==> config.mk <==
export PLATFORM = ihp-sg13g2
export DESIGN_NAME = eros_safe_csr_slave
export DESIGN_NICKNAME = d
export VERILOG_FILES = /design/src/rtl/eros_pkg.sv /design/src/rtl/eros_resp_pipe.sv /design/src/rtl/eros_safe_csr_slave.sv
export SDC_FILE = /design/constraint.sdc
export NUM_CORES = 1
export LEC_CHECK = 0
export ABC_AREA = 1
export BUFFER_PORTS_ARGS = -buffer_cell sg13g2_buf_2
export CORE_AREA = 22 22 214 312
export CTS_BUF_LIST = sg13g2_buf_8
export DETAILED_ROUTE_END_ITERATION = 6
export DIE_AREA = 0 0 236 334
export PLACE_DENSITY = 0.73
export SYNTH_ARGS = -nofsm -noshare
export SYNTH_HDL_FRONTEND = slang
export SYNTH_SLANG_ARGS = --single-unit
==> constraint.sdc <==
create_clock -name clk_i -period 2.45 [get_ports clk_i]
set_clock_uncertainty 0.2 [all_clocks]
set_input_delay 0.245 -clock clk_i [delete_from_list [all_inputs] [get_ports clk_i]]
set_output_delay 0.245 -clock clk_i [all_outputs]
set_load 0.05 [all_outputs]
==> src/rtl/eros_pkg.sv <==
// Shared definitions for the EROS safe-CSR window: offsets, unlock keys,
// lock FSM encoding and a byte-enable helper.
package eros_pkg;

  localparam logic [31:0] SAFE_CPU_REGISTER_START_ADDRESS = 32'h2000_0000;

  localparam logic [7:0] SAFE_CSR_OFF_ID       = 8'h00;
  localparam logic [7:0] SAFE_CSR_OFF_LOCK     = 8'h04;
  localparam logic [7:0] SAFE_CSR_OFF_KEY      = 8'h08;
  localparam logic [7:0] SAFE_CSR_OFF_CYCLE    = 8'h0C;
  localparam logic [7:0] SAFE_CSR_OFF_CFG_BASE = 8'h10;

  localparam logic [31:0] SAFE_CSR_KEY1 = 32'h5AFE_0001;
  localparam logic [31:0] SAFE_CSR_KEY2 = 32'h5AFE_0002;

  typedef enum logic [1:0] {
    UNLOCKED = 2'd0,
    LOCKED   = 2'd1,
    KEY1_OK  = 2'd2
  } safe_lock_state_e;

  function automatic logic [31:0] be_to_mask(input logic [3:0] be);
    return {{8{be[3]}}, {8{be[2]}}, {8{be[1]}}, {8{be[0]}}};
  endfunction

endpackage

==> src/rtl/eros_resp_pipe.sv <==
// Fixed-latency in-order response pipeline carrying {valid, err, rdata}.
// Data only advances with a valid beat, so the tail holds the last response.
module eros_resp_pipe #(
  parameter int LATENCY = 1
) (
  input  logic        i_clk,
  input  logic        i_rst_n,
  input  logic        i_valid,
  input  logic        i_err,
  input  logic [31:0] i_rdata,
  output logic        o_valid,
  output logic        o_err,
  output logic [31:0] o_rdata
);

  logic [LATENCY-1:0]       r_valid;
  logic [LATENCY-1:0]       r_err;
  logic [LATENCY-1:0][31:0] r_rdata;

  // Shift responses one stage per cycle; a reset drops everything in flight.
  always_ff @(posedge i_clk or negedge i_rst_n) begin
    if (!i_rst_n) begin
      r_valid <= '0;
      r_err   <= '0;
      r_rdata <= '0;
    end else begin
      r_valid[0] <= i_valid;
      if (i_valid) begin
        r_err[0]   <= i_err;
        r_rdata[0] <= i_rdata;
      end
      for (int k = 1; k < LATENCY; k++) begin
        r_valid[k] <= r_valid[k-1];
        if (r_valid[k-1]) begin
          r_err[k]   <= r_err[k-1];
          r_rdata[k] <= r_rdata[k-1];
        end
      end
    end
  end

  assign o_valid = r_valid[LATENCY-1];
  assign o_err   = r_err[LATENCY-1];
  assign o_rdata = r_rdata[LATENCY-1];

endmodule

==> src/rtl/eros_safe_csr_slave.sv <==
// OBI responder for the safe-CSR window: ID, key-protected lock, cycle counter
// and N_CFG configuration registers, answered in order after LATENCY cycles.
module eros_safe_csr_slave
  import eros_pkg::*;
#(
  parameter int          N_CFG        = 8,
  parameter int          LATENCY      = 1,
  parameter logic [31:0] ID_VALUE     = 32'h5AFE_0100,
  parameter logic        RESET_LOCKED = 1'b0
) (
  input  logic                 clk_i,
  input  logic                 rst_ni,
  input  logic                 req_i,
  output logic                 gnt_o,
  input  logic [31:0]          addr_i,
  input  logic                 we_i,
  input  logic [3:0]           be_i,
  input  logic [31:0]          wdata_i,
  output logic                 rvalid_o,
  output logic [31:0]          rdata_o,
  output logic                 err_o,
  output logic [32*N_CFG-1:0]  cfg_o,
  output logic                 locked_o
);

  localparam safe_lock_state_e RESET_STATE = RESET_LOCKED ? LOCKED : UNLOCKED;

  safe_lock_state_e          r_state;
  logic                      r_locked;
  logic [31:0]               r_cycle;
  logic [N_CFG-1:0][31:0]    r_cfg;

  logic [7:0]  w_off;
  logic [5:0]  w_cfg_word;
  logic [2:0]  w_cfg_idx;
  logic        w_in_win;
  logic        w_cfg_hit;
  logic        w_err;
  logic        w_lock_set;
  logic        w_key_wr;
  logic        w_cfg_we;
  logic [31:0] w_rdata;
  logic [31:0] w_cfg_rdata;
  logic [31:0] w_be_mask;

  assign w_off      = addr_i[7:0];
  assign w_in_win   = (addr_i[31:8] == SAFE_CPU_REGISTER_START_ADDRESS[31:8]) && (addr_i[1:0] == 2'b00);
  assign w_cfg_word = w_off[7:2] - SAFE_CSR_OFF_CFG_BASE[7:2];
  assign w_cfg_idx  = w_cfg_word[2:0];
  assign w_cfg_hit  = (w_off[7:2] >= SAFE_CSR_OFF_CFG_BASE[7:2]) && ({26'd0, w_cfg_word} < 32'(N_CFG));
  assign w_be_mask  = be_to_mask(be_i);

  // CFG read mux over the implemented registers only.
  always_comb begin
    w_cfg_rdata = 32'h0;
    for (int i = 0; i < N_CFG; i++) begin
      w_cfg_rdata = w_cfg_rdata | ((w_cfg_idx == 3'(i)) ? r_cfg[i] : 32'h0);
    end
  end

  // Address decode: read data, error and side-effect strobes for this request.
  always_comb begin
    w_err      = 1'b0;
    w_rdata    = 32'h0;
    w_lock_set = 1'b0;
    w_key_wr   = 1'b0;
    w_cfg_we   = 1'b0;
    if (!w_in_win) begin
      w_err = 1'b1;
    end else begin
      case (w_off)
        SAFE_CSR_OFF_ID: begin
          if (we_i) w_err = 1'b1;
          else      w_rdata = ID_VALUE;
        end
        SAFE_CSR_OFF_LOCK: begin
          if (!we_i)                w_rdata = {31'd0, (r_state != UNLOCKED)};
          else if (be_i != 4'hF)    w_err = 1'b1;
          else                      w_lock_set = wdata_i[0];
        end
        SAFE_CSR_OFF_KEY: begin
          if (we_i && (be_i != 4'hF)) w_err = 1'b1;
          else                        w_key_wr = we_i;
        end
        SAFE_CSR_OFF_CYCLE: begin
          if (we_i) w_err = 1'b1;
          else      w_rdata = r_cycle;
        end
        default: begin
          if (!w_cfg_hit)                 w_err = 1'b1;
          else if (!we_i)                 w_rdata = w_cfg_rdata;
          else if (r_state != UNLOCKED)   w_err = 1'b1;
          else                            w_cfg_we = 1'b1;
        end
      endcase
    end
  end

  // Lock sequencer: a key pair must arrive on consecutive accepted requests.
  always_ff @(posedge clk_i or negedge rst_ni) begin
    if (!rst_ni) begin
      r_state  <= RESET_STATE;
      r_locked <= RESET_LOCKED;
    end else if (req_i) begin
      case (r_state)
        UNLOCKED: begin
          if (w_lock_set) begin
            r_state  <= LOCKED;
            r_locked <= 1'b1;
          end
        end
        LOCKED: begin
          if (w_key_wr && (wdata_i == SAFE_CSR_KEY1)) r_state <= KEY1_OK;
        end
        KEY1_OK: begin
          if (w_key_wr && (wdata_i == SAFE_CSR_KEY2)) begin
            r_state  <= UNLOCKED;
            r_locked <= 1'b0;
          end else begin
            r_state  <= LOCKED;
          end
        end
        default: begin
          r_state  <= LOCKED;
          r_locked <= 1'b1;
        end
      endcase
    end
  end

  // Free-running cycle counter.
  always_ff @(posedge clk_i or negedge rst_ni) begin
    if (!rst_ni) r_cycle <= 32'h0;
    else         r_cycle <= r_cycle + 32'd1;
  end

  // CFG byte-lane writes.
  always_ff @(posedge clk_i or negedge rst_ni) begin
    if (!rst_ni) begin
      r_cfg <= '0;
    end else if (req_i && w_cfg_we) begin
      for (int i = 0; i < N_CFG; i++) begin
        if (w_cfg_idx == 3'(i)) r_cfg[i] <= (r_cfg[i] & ~w_be_mask) | (wdata_i & w_be_mask);
      end
    end
  end

  eros_resp_pipe #(.LATENCY(LATENCY)) u_resp_pipe (
    .i_clk   (clk_i),
    .i_rst_n (rst_ni),
    .i_valid (req_i),
    .i_err   (w_err),
    .i_rdata (w_rdata),
    .o_valid (rvalid_o),
    .o_err   (err_o),
    .o_rdata (rdata_o)
  );

  assign gnt_o    = 1'b1;
  assign cfg_o    = r_cfg;
  assign locked_o = r_locked;

endmodule
# Word-level counts from Yosys, hierarchy flattened
# Index checks and enable logic that the tools add are counted.
# totals
regBits	325
inputBits	72
out_inout_bits	292
# classes
addsub	2
n_lt_le_gt_ge	2
n_eq_ne	19
muxes	43
bitwise	26
reduce_logical	23
# ops
operator	count
bitwise OR 32 bit	15
two-way mux 32 bit	12
bitwise AND 32 bit	9
case mux 32 bit (4 select lines)	1
== test 32 x 31 -> 1 bit, second input constant	2
adder 32 x 1 -> 32 bit, second input constant	1
NOT 32 bit	1
two-way mux 31 bit	1
== test 24 x 22 -> 1 bit, second input constant	1
two-way mux 1 bit	24
== test 8 x 4 -> 1 bit, second input constant	2
AND reduction 2 bit	8
== test 3 bit, second input constant	4
== test 8 x 3 -> 1 bit, second input constant	1
zero test 8 bit	1
== test 3 x 2 -> 1 bit, second input constant	2
>= comparator 6 x 3 -> 1 bit, second input constant	1
logical AND 1 bit	6
< comparator 6 x 4 -> 1 bit, second input constant	1
inequality test 2 bit, second input constant	3
case mux 1 bit (3 select lines)	2
case mux 2 bit (3 select lines)	1
subtractor 6 x 3 -> 6 bit, second input constant	1
zero test 2 bit	2
12 further kinds	13

# Depth between registers and ports, before layout
# Gate-level depths: netlist of the first run.
# depth
depth_word	14
depth_mapped	13
mapped_depth_nobuf	11

# By module
# From an unflattened synthesis of the first run, not the netlist that was laid out.
# hier_totals
cells_unflattened	1591
area_unflattened_um2	27048.4
# by_module_without_submodules
module	n_inst	cells_each	area_per_inst_um2
eros_safe_csr_slave	1	1450	24159.9
eros_resp_pipe	1	141	2888.5

# Worst setup path before layout of the first run
# No wires, ideal clock.
# synth_path
kind	flip-flop to flip-flop
from	reg r_cycle[0]
to	reg r_cycle[24]
arrival_time_ns	1.432
path_slack_ns	0.696
stages_incl_launch_ff	10
path_buffers	0
synth_period_minus_slack_ns	1.754
cell_sequence	dfrbpq_1 -> nand3_1 -> nor3_2 -> nand4_1 -> nor3_2 -> nand4_1 -> nor2_2 -> nand3_1 -> nand2b_1 -> a21oi_2
# synth_via
elab_chain_cells	1
# synth_rtl
item	line_no	source
start: declaration	eros_safe_csr_slave.sv:30	logic [31:0] r_cycle;
start signal: assignment	eros_safe_csr_slave.sv:134	else r_cycle <= r_cycle + 32'd1;
adder 32 x 1 -> 32 bit	eros_safe_csr_slave.sv:134	
# No other way between the ends.
# A chain may end at the register's enable or synchronous reset.

# Final worst setup path of the first run
# layout_path
from	reg r_cycle[0]
to	reg r_cycle[31]
# Same word-level chain as after synthesis.

==> metrics.cfg, run 1 <==
[run_status]
status=complete, no violations

[sta]
worstMarginPinSlew_ns=0.6708
fin_crit_sh=0.8856
finalMaxSlewViolations=0
fin_crit_ns=2.170
slew_headroom=0.7325
rsz0062_at_grt=no
finalSetupTns_ns=0
fmax_mhz=460.9
setup_ws_ns=0.2803
hold_viol=0
drv_fanout=0
setup_viol_count_final=0

[worst_setup_path]
critPathKind=reg2reg
cp-start-kind=register
crit_path_start=r_cycle[0]$_DFF_PN0_
r2r_end=r_cycle[31]$_DFF_PN0_
crit_end=r_cycle[31]$_DFF_PN0_
crit_required_ns=2.43
r2r_start=r_cycle[0]$_DFF_PN0_
r2r_cells=11
cp_max_fo=5
cp-end-kind=register
reg2reg_setup_slack_ns=0.28
crit_arrival_ns=2.15

[clock_tree]
cts_inserted_buffers=50
cts_max_level=3
clockBufferDepth=3
cts_setup_buffers=0
cts_tree=done
clk-insertion-delay-late_ns=0.30
cts.sinks=325
clk_pin_slew_ns=0.03
cts-root-buf=buf_8
cts_resized=0

[finish]
area_growth_pct=21.54
nNetsFinal=2109
diodes=0
drive_above_1_share=0.2260
n_fill_cell=2975
final_core_util=0.5773
fin_cells=2044

[logic_synthesis]
yosysWarnings=1
synth_nets=1564
synth-seq-cells=325
yosys-top-cells-area=dfrbpq_1, o21ai_1, nand2_1
synth_top_area_frac=0.6093
yosys.cell_types.count=30
synth_largest_area_cell=dfrbpq_1
ys_seq_area_frac=0.6093
synth.cell_area_sq_um=26130
synthFlopType=dfrbpq_1
yosysMostFrequentCell=dfrbpq_1
avgSynthCellArea_sq_um=17.52
netlist_instances=1492
synthTopCellsByCount=dfrbpq_1, nand2_1, o21ai_1

[power]
p_switching_w=0.001615
power_frac_seq=0.678
peakVddDrop_mv=4.973
p_leak_nw=1629
power.total_w=0.01064
power_frac_comb=0.037
p_int_w=0.009019
power.share.clock=0.286
swShare=0.1519
powerDensity_nw_per_um2=334.8

[floorplan]
fp.dieArea_sq_um=78820
die_w_um=236
num_io_pins=364
coreArea_sq_um=55020
start_util=0.4750
die_h_um=334
nWellTaps=0
rows=76

[worst_hold_path]
min_path_type=in2reg

[placed_design]
io_buffers=362
dpl.hpwl_mm=61.63
place_inst=1984
detailedPlace.worstSlack_ns=0.09133
gp_routability_congestion=0.5835

[grt]
track_usage=0.1222
grt_pass1_wl_mm=107.5
antenna_found_initial=0
overflow=0
grt_max_degree=9
grt_pass1_vias=13247

[drt]
via_per_inst=6.781
ant_nets=0
finalWirelength_mm=75.59
wl_per_cell_um=36.98
post-route-drc-count=0
drt_iter0_markers=1101
dr_wl_metal3_mm=31.55
drt-metal2-wl_mm=38.73
num_vias=13861
dr_wl_metal4_mm=5.152
dr.pass1.iters=5

[job]
maxCapViolCount=0

[critical path, cell delays in order (launching register included)]
cell,delay (ns)
dfrbpq_1,0.28
nand2_1,0.14
nor3_2,0.11
nand4_1,0.20
nor3_1,0.20
nand3_1,0.16
nor3_2,0.13
nand3_1,0.22
nor2_1,0.22
nand3_1,0.11
nand2_1,0.05
nand2_1,0.04
[area by class of cell]
cell class | count | area, sq um | area share
flip-flops and latches | 325 | 15920 | 0.5012
multi-input cells | 972 | 8814 | 0.2775
repair buffers | 611 | 5251 | 0.1653
clock buffers | 57 | 1344 | 0.04233
inverters | 76 | 413.7 | 0.01302
clock inverters | 2 | 12.70 | 0.0003998
tie cells | 1 | 7.258 | 0.0002285
[flip-flops by register name, indices dropped and copies added, names as in the netlist]
name,flops
locked_o,1
r_state,2
u_resp_pipe.o_err,1
u_resp_pipe.o_rdata,32
u_resp_pipe.o_valid,1
r_cycle,32
cfg_o,256
[how the worst min path moves through the flow]
stage,startpoint,endpoint,slack [ns],cells after the start
after floorplan,r_cycle[21]$_DFF_PN0_,r_cycle[21]$_DFF_PN0_,0.07,1
after global placement,u_resp_pipe.o_rdata[3]$_DFFE_PN0P_,u_resp_pipe.o_rdata[3]$_DFFE_PN0P_,0.08,2
after detailed placement,r_cycle[21]$_DFF_PN0_,r_cycle[21]$_DFF_PN0_,0.08,1
after CTS,we_i,u_resp_pipe.o_err$_DFFE_PN0P_,0.03,3
after global routing,we_i,u_resp_pipe.o_err$_DFFE_PN0P_,0.04,3
final,we_i,u_resp_pipe.o_err$_DFFE_PN0P_,0.06,3
[power by group through the flow]
stage | combinational (W) | clock, W | sequential [W]
floorplan | 0.000135 | 0 | 0.00730
global placement | 0.000377 | 0 | 0.00728
detailed placement | 0.000385 | 0 | 0.00728
CTS | 0.000387 | 0.00303 | 0.00721
global route | 0.000421 | 0.00320 | 0.00720
finish | 0.000390 | 0.00304 | 0.00721
[per-stage QoR]
stage	area [sq um]	hold WS (ns)
final	31760	0.06005
after global routing	31760	0.03998
after CTS	31760	0.02850
after detailed placement	30390	0.08209
after global placement	30390	0.08085
after floorplan	26130	0.06650
[repair_timing]
item                       4_1_cts  5_1_grt
hold endpoints to repair         1        0
hold buffers                     1        0
setup endpoints to repair        0        0
[logic make-up (layout without fill, tap and decap cells)]
kind of cell	Yosys count	in the layout	share of synthesized area
simple gates	491	491	0.1524
other cells	1	1	0.0002778
mux	1	1	0.0006944
compound gates	461	461	0.1735
buf+inv	194	746	0.05326
xor+xnor	19	19	0.01055
flops	325	325	0.6093
[routing by layer]
metal,up-vias,global-route usage,share of wire
Metal4,25,0.01309,0.068
Metal5,-,0,0.0021
Metal2,6617,0.3135,0.51
Metal3,633,0.1774,0.42
Metal1,6586,-,-
[cells in the final DEF (no fill, tap or decap), drive strengths merged]
cell type / count
a21o: 1
a21oi: 8
a221oi: 17
a22oi: 140
and2: 5
and3: 1
and4: 1
buf: 667
dfrbpq: 325
dlygate4sd3: 1
inv: 78
mux2: 1
nand2: 317
nand2b: 5
nand3: 49
nand3b: 1
nand4: 45
nor2: 32
nor2b: 8
nor3: 14
nor4: 13
o21ai: 295
tiehi: 1
xnor2: 12
xor2: 7
Power figures use the tool's default switching activity.
==> inputs of run 2 (changes only) <==
--- a/config.mk
+++ b/config.mk
@@ -5,13 +5,13 @@
 export SDC_FILE = /design/constraint.sdc
 export NUM_CORES = 1
 export LEC_CHECK = 0
-export ABC_AREA = 1
 export BUFFER_PORTS_ARGS = -buffer_cell sg13g2_buf_2
-export CORE_AREA = 22 22 214 312
+export CORE_AREA = 22 22 216 315
 export CTS_BUF_LIST = sg13g2_buf_8
 export DETAILED_ROUTE_END_ITERATION = 6
-export DIE_AREA = 0 0 236 334
+export DIE_AREA = 0 0 238 337
 export PLACE_DENSITY = 0.73
+export SLEW_MARGIN = 20
 export SYNTH_ARGS = -nofsm -noshare
 export SYNTH_HDL_FRONTEND = slang
 export SYNTH_SLANG_ARGS = --single-unit
==> metrics.cfg, run 2 <==
[sta]
fmax_mhz=482.5  ; was 460.9 MHz
worstMarginPinSlew_ns=0.4177  ; was 0.6708 ns
fin_crit_sh=0.8459  ; was 0.8856
hold_viol=0  ; unchanged
finalMaxSlewViolations=0  ; unchanged
rsz0062_at_grt=no  ; unchanged
fin_crit_ns=2.072  ; was 2.170 ns
slew_headroom=0.8334  ; was 0.7325
setup_viol_count_final=0  ; unchanged
finalSetupTns_ns=0  ; unchanged
drv_fanout=0  ; unchanged

[floorplan]
nWellTaps=0  ; unchanged
num_io_pins=364  ; unchanged
coreArea_sq_um=56440  ; was 55020 sq um
fp.dieArea_sq_um=80210  ; was 78820 sq um
rows=77  ; was 76
die_w_um=238  ; was 236 um
start_util=0.4716  ; was 0.4750
die_h_um=337  ; was 334 um

[worst_setup_path]
cp-start-kind=primary input  ; was register
critPathKind=in2reg  ; was reg2reg
slowest_stage=nand4_1  ; was dfrbpq_1
crit_required_ns=2.43  ; about the same
critPathMaxStageDelay_ns=0.29  ; was 0.28 ns
cpMostUsedCell=buf_1
crit_arrival_ns=2.05  ; was 2.15 ns
cp-end-kind=register  ; unchanged
crit_chain=buf_2 > or4_1 > nor4_1 > nand4_1 > buf_1 > buf_1 > nor3_2 > nand2_1 > buf_1 > mux2_1  ; was nand2_1 > nor3_2 > nand4_1 > nor3_1 > nand3_1 > nor3_2 > nand3_1 > nor2_1 > nand3_1 > nand2_1 > nand2_1
cp_max_fo=8  ; was 5
r2r_cells=6  ; was 11
reg2reg_setup_slack_ns=0.59  ; was 0.28 ns

[drt]
dr.pass1.iters=5  ; unchanged
dr_wl_metal3_mm=30.64  ; was 31.55 mm
drt-metal2-wl_mm=37.96  ; was 38.73 mm
num_vias=11629  ; was 13861
top_layer=Metal4  ; was Metal5
via_per_inst=6.889  ; was 6.781
finalWirelength_mm=72.79  ; was 75.59 mm
drt_iter0_markers=918  ; was 1101
post-route-drc-count=0  ; unchanged
wl_per_cell_um=43.12  ; was 36.98 um
dr_wl_metal4_mm=4.188  ; was 5.152 mm
ant_nets=0  ; unchanged

[power]
peakVddDrop_mv=7.410  ; was 4.973 mV
power.total_w=0.01052  ; was 0.01064 W
p_leak_nw=1754  ; was 1629 nW
powerDensity_nw_per_um2=329.7  ; was 334.8 nW/um^2

[logic_synthesis]
synth_top_area_frac=0.5983  ; was 0.6093
synth_nets=1258  ; was 1564
yosysWarnings=1  ; unchanged
yosys-top-cells-area=dfrbpq_1, mux2_1, a22oi_1  ; was dfrbpq_1, o21ai_1, nand2_1
synth_largest_area_cell=dfrbpq_1  ; unchanged
ys_seq_area_frac=0.5983  ; was 0.6093
avgSynthCellArea_sq_um=22.44  ; was 17.52 sq um
synthFlopType=dfrbpq_1  ; unchanged
synthTopCellsByCount=dfrbpq_1, mux2_1, a22oi_1  ; was dfrbpq_1, nand2_1, o21ai_1
synth.cell_area_sq_um=26620  ; was 26130 sq um
yosys.cell_types.count=32  ; was 30
netlist_instances=1186  ; was 1492
synth-seq-cells=325  ; unchanged
yosysMostFrequentCell=dfrbpq_1  ; unchanged

[grt]
grt_pass1_vias=11773  ; was 13247
track_usage=0.1165  ; was 0.1222
grt_pass1_wl_mm=102.7  ; was 107.5 mm
overflow=0  ; unchanged
grt_max_degree=9  ; unchanged
antenna_found_initial=0  ; unchanged

[job]
maxCapViolCount=0  ; unchanged

[finish]
final_common_cell=buf_2  ; unchanged
area_growth_pct=19.90  ; was 21.54%
final_core_util=0.5654  ; was 0.5773
largest_reg_flops=256  ; unchanged
drive_above_1_share=0.2755  ; was 0.2260
mostFrequentLayoutCells=buf_2, dfrbpq_1, mux2_1  ; was buf_2, dfrbpq_1, nand2_1
diodes=0  ; unchanged
design_area_sq_um=31920  ; was 31760 sq um
nNetsFinal=1754  ; was 2109

[placed_design]
post_dp_cell_area_sq_um=30530  ; was 30390 sq um
io_buffers=362  ; unchanged
gp_routability_congestion=0.5828  ; was 0.5835
dpl.hpwl_mm=59.61  ; was 61.63 mm

[clock_tree]
cts_max_level=3  ; unchanged
clk_pin_slew_ns=0.03  ; about the same
cts_resized=0  ; unchanged
cts_tree=done  ; unchanged
cts.sinks=325  ; unchanged
cts_inserted_buffers=50  ; unchanged
cts-root-buf=buf_8  ; unchanged
cts_setup_buffers=0  ; unchanged
clockBufferDepth=3  ; unchanged
clk-insertion-delay-late_ns=0.30  ; about the same

[run_status]
status=complete, no violations  ; unchanged

[worst_hold_path]
min_path_type=in2async  ; was in2reg

[run 2: cell types whose count changed after synthesis, sizes merged, moves of 5 or more]
cell / delta
a21o: +5
a22oi: -7
and2: +7
and4: +7
buf: +13
inv: -67
mux2: +269
nand2: -232
nand3: -32
nand4: -5
nor2: -21
o21ai: -254
xnor2: +13
[run 2: final cells by class]
cell class	count	area, sq um
fillers	2904	24530
flip-flops and latches	325	15920
multi-input cells	720	9566
repair buffers	575	5004
clock buffers	58	1368
inverters	9	48.99
tie cells	1	7.258
[run 2: stage by stage]
step | hold slack (ns) | setup slack (ns) | std cells
floorplan | 0.06138 | 0.8010 | 1186
global placement | 0.07540 | 0.1437 | 1629
detailed placement | 0.07921 | 0.07344 | 1629
CTS | 0.009848 | 0.3961 | 1688
global route | 0.004077 | 0.2142 | 1688
finish | 0.03099 | 0.3776 | 1688
[run 2: power breakdown]
| group | switching (W) | internal (W) |
|---|---|---|
| clock | 0.00131 | 0.00174 |
| combinational | 0.000224 | 0.0000864 |
| sequential | 0.0000000929 | 0.00716 |
[run 2: cell families (layout without fill, tap and decap cells)]
logic type	count (synthesis)	in the layout	synth area share
flip-flops	325	325	0.5983
multiplexers	270	270	0.1841
AND/OR/NAND/NOR	213	213	0.07404
AO/OA/AOI/OAI	204	204	0.08313
buffers and inverters	140	642	0.04220
XOR/XNOR	33	33	0.01800
other	1	1	0.0002727
[run 2: metal layers]
layer | global-route usage | up-vias
Metal4 | 0.009552 | 0
Metal2 | 0.3037 | 5595
Metal3 | 0.1697 | 438
Metal5 | 0 | -
Metal1 | - | 5596
[run 2: path summary, 6_finish.rpt]
path	start	endpoint
max in group asynchronous	rst_ni	cfg_o[206]$_DFFE_PN0P_
min	rst_ni	u_resp_pipe.o_valid$_DFF_PN0_
min in group clk_i	wdata_i[0]	r_state[0]$_DFFE_PN0P_
max	addr_i[12]	cfg_o[0]$_DFFE_PN0P_
min reg2reg	u_resp_pipe.o_rdata[6]$_DFFE_PN0P_	u_resp_pipe.o_rdata[6]$_DFFE_PN0P_
max reg2reg	r_cycle[0]$_DFF_PN0_	r_cycle[31]$_DFF_PN0_
[run 2: critical path, delay by kind of cell]
family	cells	cell delay [ns]
AND/OR/NAND/NOR	5	1.03
multiplexers	1	0.17
buffers and inverters	4	0.60
[run 2: timing repair]
item                                    in CTS  in global routing
hold buffers                                 1                  0
endpoints found under the setup margin       0                  0
hold endpoints to repair                     3                  0
==> inputs of run 3 (changes only) <==
--- a/config.mk
+++ b/config.mk
@@ -10,7 +10,7 @@
 export CTS_BUF_LIST = sg13g2_buf_8
 export DETAILED_ROUTE_END_ITERATION = 6
 export DIE_AREA = 0 0 238 337
-export PLACE_DENSITY = 0.73
+export PLACE_DENSITY = 0.76
 export SLEW_MARGIN = 20
 export SYNTH_ARGS = -nofsm -noshare
 export SYNTH_HDL_FRONTEND = slang
==> constraint.sdc (replaced) <==
create_clock -name clk_i -period 1.8 [get_ports clk_i]
set_clock_uncertainty 0.2 [all_clocks]
set_input_delay 0.18 -clock clk_i [delete_from_list [all_inputs] [get_ports clk_i]]
set_output_delay 0.18 -clock clk_i [all_outputs]
set_load 0.05 [all_outputs]
==> metrics.cfg, run 3 (same netlist as run 2, synthesis figures left out) <==
[power]
power_frac_comb=0.034  ; was 0.029
powerDensity_nw_per_um2=430.6  ; was 329.7 nW/um^2
p_int_w=0.01224  ; was 0.008986 W
power_frac_seq=0.678  ; was 0.680
power.total_w=0.01438  ; was 0.01052 W
swShare=0.1482  ; was 0.1459
peakVddDrop_mv=10.70  ; was 7.410 mV
power.share.clock=0.288  ; was 0.290
p_switching_w=0.002131  ; was 0.001536 W
p_leak_nw=1696  ; was 1754 nW

[sta]
fin_crit_ns=1.716
worstMarginPinSlew_ns=0.3039  ; was 0.4177 ns
finalMaxSlewViolations=0  ; unchanged
setup_viol_count_final=0  ; unchanged
drv_fanout=0  ; unchanged
finalSetupTns_ns=0  ; unchanged
slew_headroom=0.8788  ; was 0.8334
fin_crit_sh=0.9531
fmax_mhz=582.9
hold_viol=0  ; unchanged

[clock_tree]
cts_inserted_buffers=50  ; unchanged
cts.sinks=325  ; unchanged
clk-insertion-delay-late_ns=0.30  ; about the same
cts_max_level=3  ; unchanged
cts-root-buf=buf_8  ; unchanged
clk_pin_slew_ns=0.03  ; about the same
clockBufferDepth=3  ; unchanged
cts_tree=done  ; unchanged

[finish]
largest_reg_flops=256  ; unchanged
multi_input_area_sq_um=9567  ; was 9566 sq um
final_common_cell=buf_2  ; unchanged
mostFrequentLayoutCells=buf_2, dfrbpq_1, mux2_1  ; unchanged
final_core_util=0.5915  ; was 0.5654
n_fill_cell=2813  ; was 2904
area_growth_pct=25.42  ; was 19.90%
nNetsFinal=1830  ; was 1754
fin_cells=1765  ; was 1688
design_area_sq_um=33380  ; was 31920 sq um
ff_latch_area_sq_um=15920  ; unchanged
diodes=0  ; unchanged
drive_above_1_share=0.3161  ; was 0.2755

[worst_setup_path]
reg2reg_setup_slack_ns=0.08  ; was 0.59 ns
crit_arrival_ns=1.70  ; was 2.05 ns
cp-end-kind=register  ; unchanged
r2r_start=r_cycle[0]$_DFF_PN0_  ; unchanged
crit_chain=and4_2 > nand4_1 > buf_2 > nor4_2 > and4_1 > nand3_1 > xnor2_1  ; was buf_2 > or4_1 > nor4_1 > nand4_1 > buf_1 > buf_1 > nor3_2 > nand2_1 > buf_1 > mux2_1
slowest_stage=dfrbpq_1  ; was nand4_1
cp-start-kind=register  ; was primary input
critPathMaxStageDelay_ns=0.26  ; was 0.29 ns
r2r_end=r_cycle[31]$_DFF_PN0_  ; unchanged
cp_num_buf_inv=1  ; was 4
critPathKind=reg2reg  ; was in2reg
crit_required_ns=1.78  ; was 2.43 ns
cp_max_fo=6  ; was 8
critical-path-top-delay-family=simple AND/OR/NAND/NOR gates  ; unchanged
r2r_cells=7  ; was 6

[floorplan]
rows=77  ; unchanged
die_h_um=337  ; unchanged
num_io_pins=364  ; unchanged
fp.dieArea_sq_um=80210  ; unchanged
start_util=0.4716  ; unchanged
nWellTaps=0  ; unchanged
coreArea_sq_um=56440  ; unchanged
die_w_um=238  ; unchanged

[grt]
track_usage=0.1217  ; was 0.1165
grt_pass1_wl_mm=107.5  ; was 102.7 mm
overflow=0  ; unchanged
grt_pass1_vias=12178  ; was 11773
grt_max_degree=9  ; unchanged
antenna_found_initial=0  ; unchanged

[placed_design]
dpl.hpwl_mm=62.45  ; was 59.61 mm
gp_routability_congestion=0.5881  ; was 0.5828
post_dp_cell_area_sq_um=31930  ; was 30530 sq um
place_inst=1700  ; was 1629
io_buffers=362  ; unchanged

[drt]
drt_iter0_markers=920  ; was 918
wl_per_cell_um=43.15  ; was 43.12 um
dr.pass1.iters=5  ; unchanged
post-route-drc-count=0  ; unchanged
via_per_inst=6.844  ; was 6.889
num_vias=12079  ; was 11629
ant_nets=0  ; unchanged
finalWirelength_mm=76.16  ; was 72.79 mm

[worst_hold_path]
worstHoldEndpoint=cfg_o[5]$_DFFE_PN0P_
min_path_cells=3
holdCritStartpoint=wdata_i[5]
min_path_type=in2reg  ; was in2async

[run_status]
status=complete, no violations  ; unchanged

[job]
maxCapViolCount=0  ; unchanged

[run 3: cell count changes in the layout (fill, tap and decap cells not counted)]
cell | previous run | this run
buf_1 | 174 | 154
and4_2 | 0 | 1
inv_1 | 9 | 10
and4_1 | 8 | 7
dlygate4sd3_1 | 1 | 5
buf_8 | 62 | 91
buf_2 | 389 | 404
inv_2 | 0 | 1
buf_16 | 0 | 1
buf_4 | 7 | 53
[run 3: power by group through the flow]
stage	registers, W	logic, W	clock network (W)
2_1_floorplan	0.00985	0.000141	0
3_3_place_gp	0.00985	0.000467	0
3_5_place_dp	0.00985	0.000476	0
4_1_cts	0.00975	0.000483	0.00412
5_1_grt	0.00974	0.000522	0.00435
6_report	0.00975	0.000488	0.00414
[run 3: worst register-to-register path: stages (launching register included)]
cell	delay, ns
dfrbpq_1	0.26
and4_2	0.26
nand4_1	0.13
buf_2	0.12
nor4_2	0.17
and4_1	0.23
nand3_1	0.12
xnor2_1	0.11
[run 3: timing repair]
action                                  in CTS  in global routing
endpoints found under the setup margin       0                  2
hold endpoints to repair                    10                  0
gates resized for setup                      0                  1
setup buffers                                0                  1
hold buffers                                 5                  0
[run 3: routing by layer]
metal   wire, um  global-route usage  vias to the layer above
Metal3     30480              0.1690                      448
Metal5         0                   0                        -
Metal4      3756            0.005270                        0
Metal2     41920              0.3329                     5887
Metal1         -                   -                     5744
[run 3: layout make-up]
cell class | instances | area share
Clock buffer | 57 | 0.04027
Clock inverter | 2 | 0.0003805
Inverter | 9 | 0.001467
Multi-Input combinational cell | 720 | 0.2866
Sequential cell | 325 | 0.4769
Tie cell | 1 | 0.0002174
Timing Repair Buffer | 651 | 0.1941
[run 3: worst max-delay path by stage]
stage	from	endpoint	slack, ns	cells past startpoint
after floorplan	r_cycle[0]$_DFF_PN0_	r_cycle[31]$_DFF_PN0_	0.15	8
after global placement	addr_i[4]	u_resp_pipe.o_rdata[8]$_DFFE_PN0P_	-0.1	11
after detailed placement	addr_i[12]	cfg_o[63]$_DFFE_PN0P_	-0.11	9
after CTS	r_cycle[0]$_DFF_PN0_	r_cycle[31]$_DFF_PN0_	0.05	6
after global routing	r_cycle[0]$_DFF_PN0_	r_cycle[31]$_DFF_PN0_	-0.002	7
final	r_cycle[0]$_DFF_PN0_	r_cycle[31]$_DFF_PN0_	0.08	7
[run 3: per-stage QoR]
| step | setup WS, ns | hold WS, ns |
|---|---|---|
| finish | 0.08444 | 0.04087 |
| global route | -0.001787 | 0.01630 |
| CTS | 0.05021 | 0.006665 |
| detailed placement | -0.1120 | 0.07729 |
| global placement | -0.09944 | 0.07671 |
| floorplan | 0.1537 | 0.01223 |
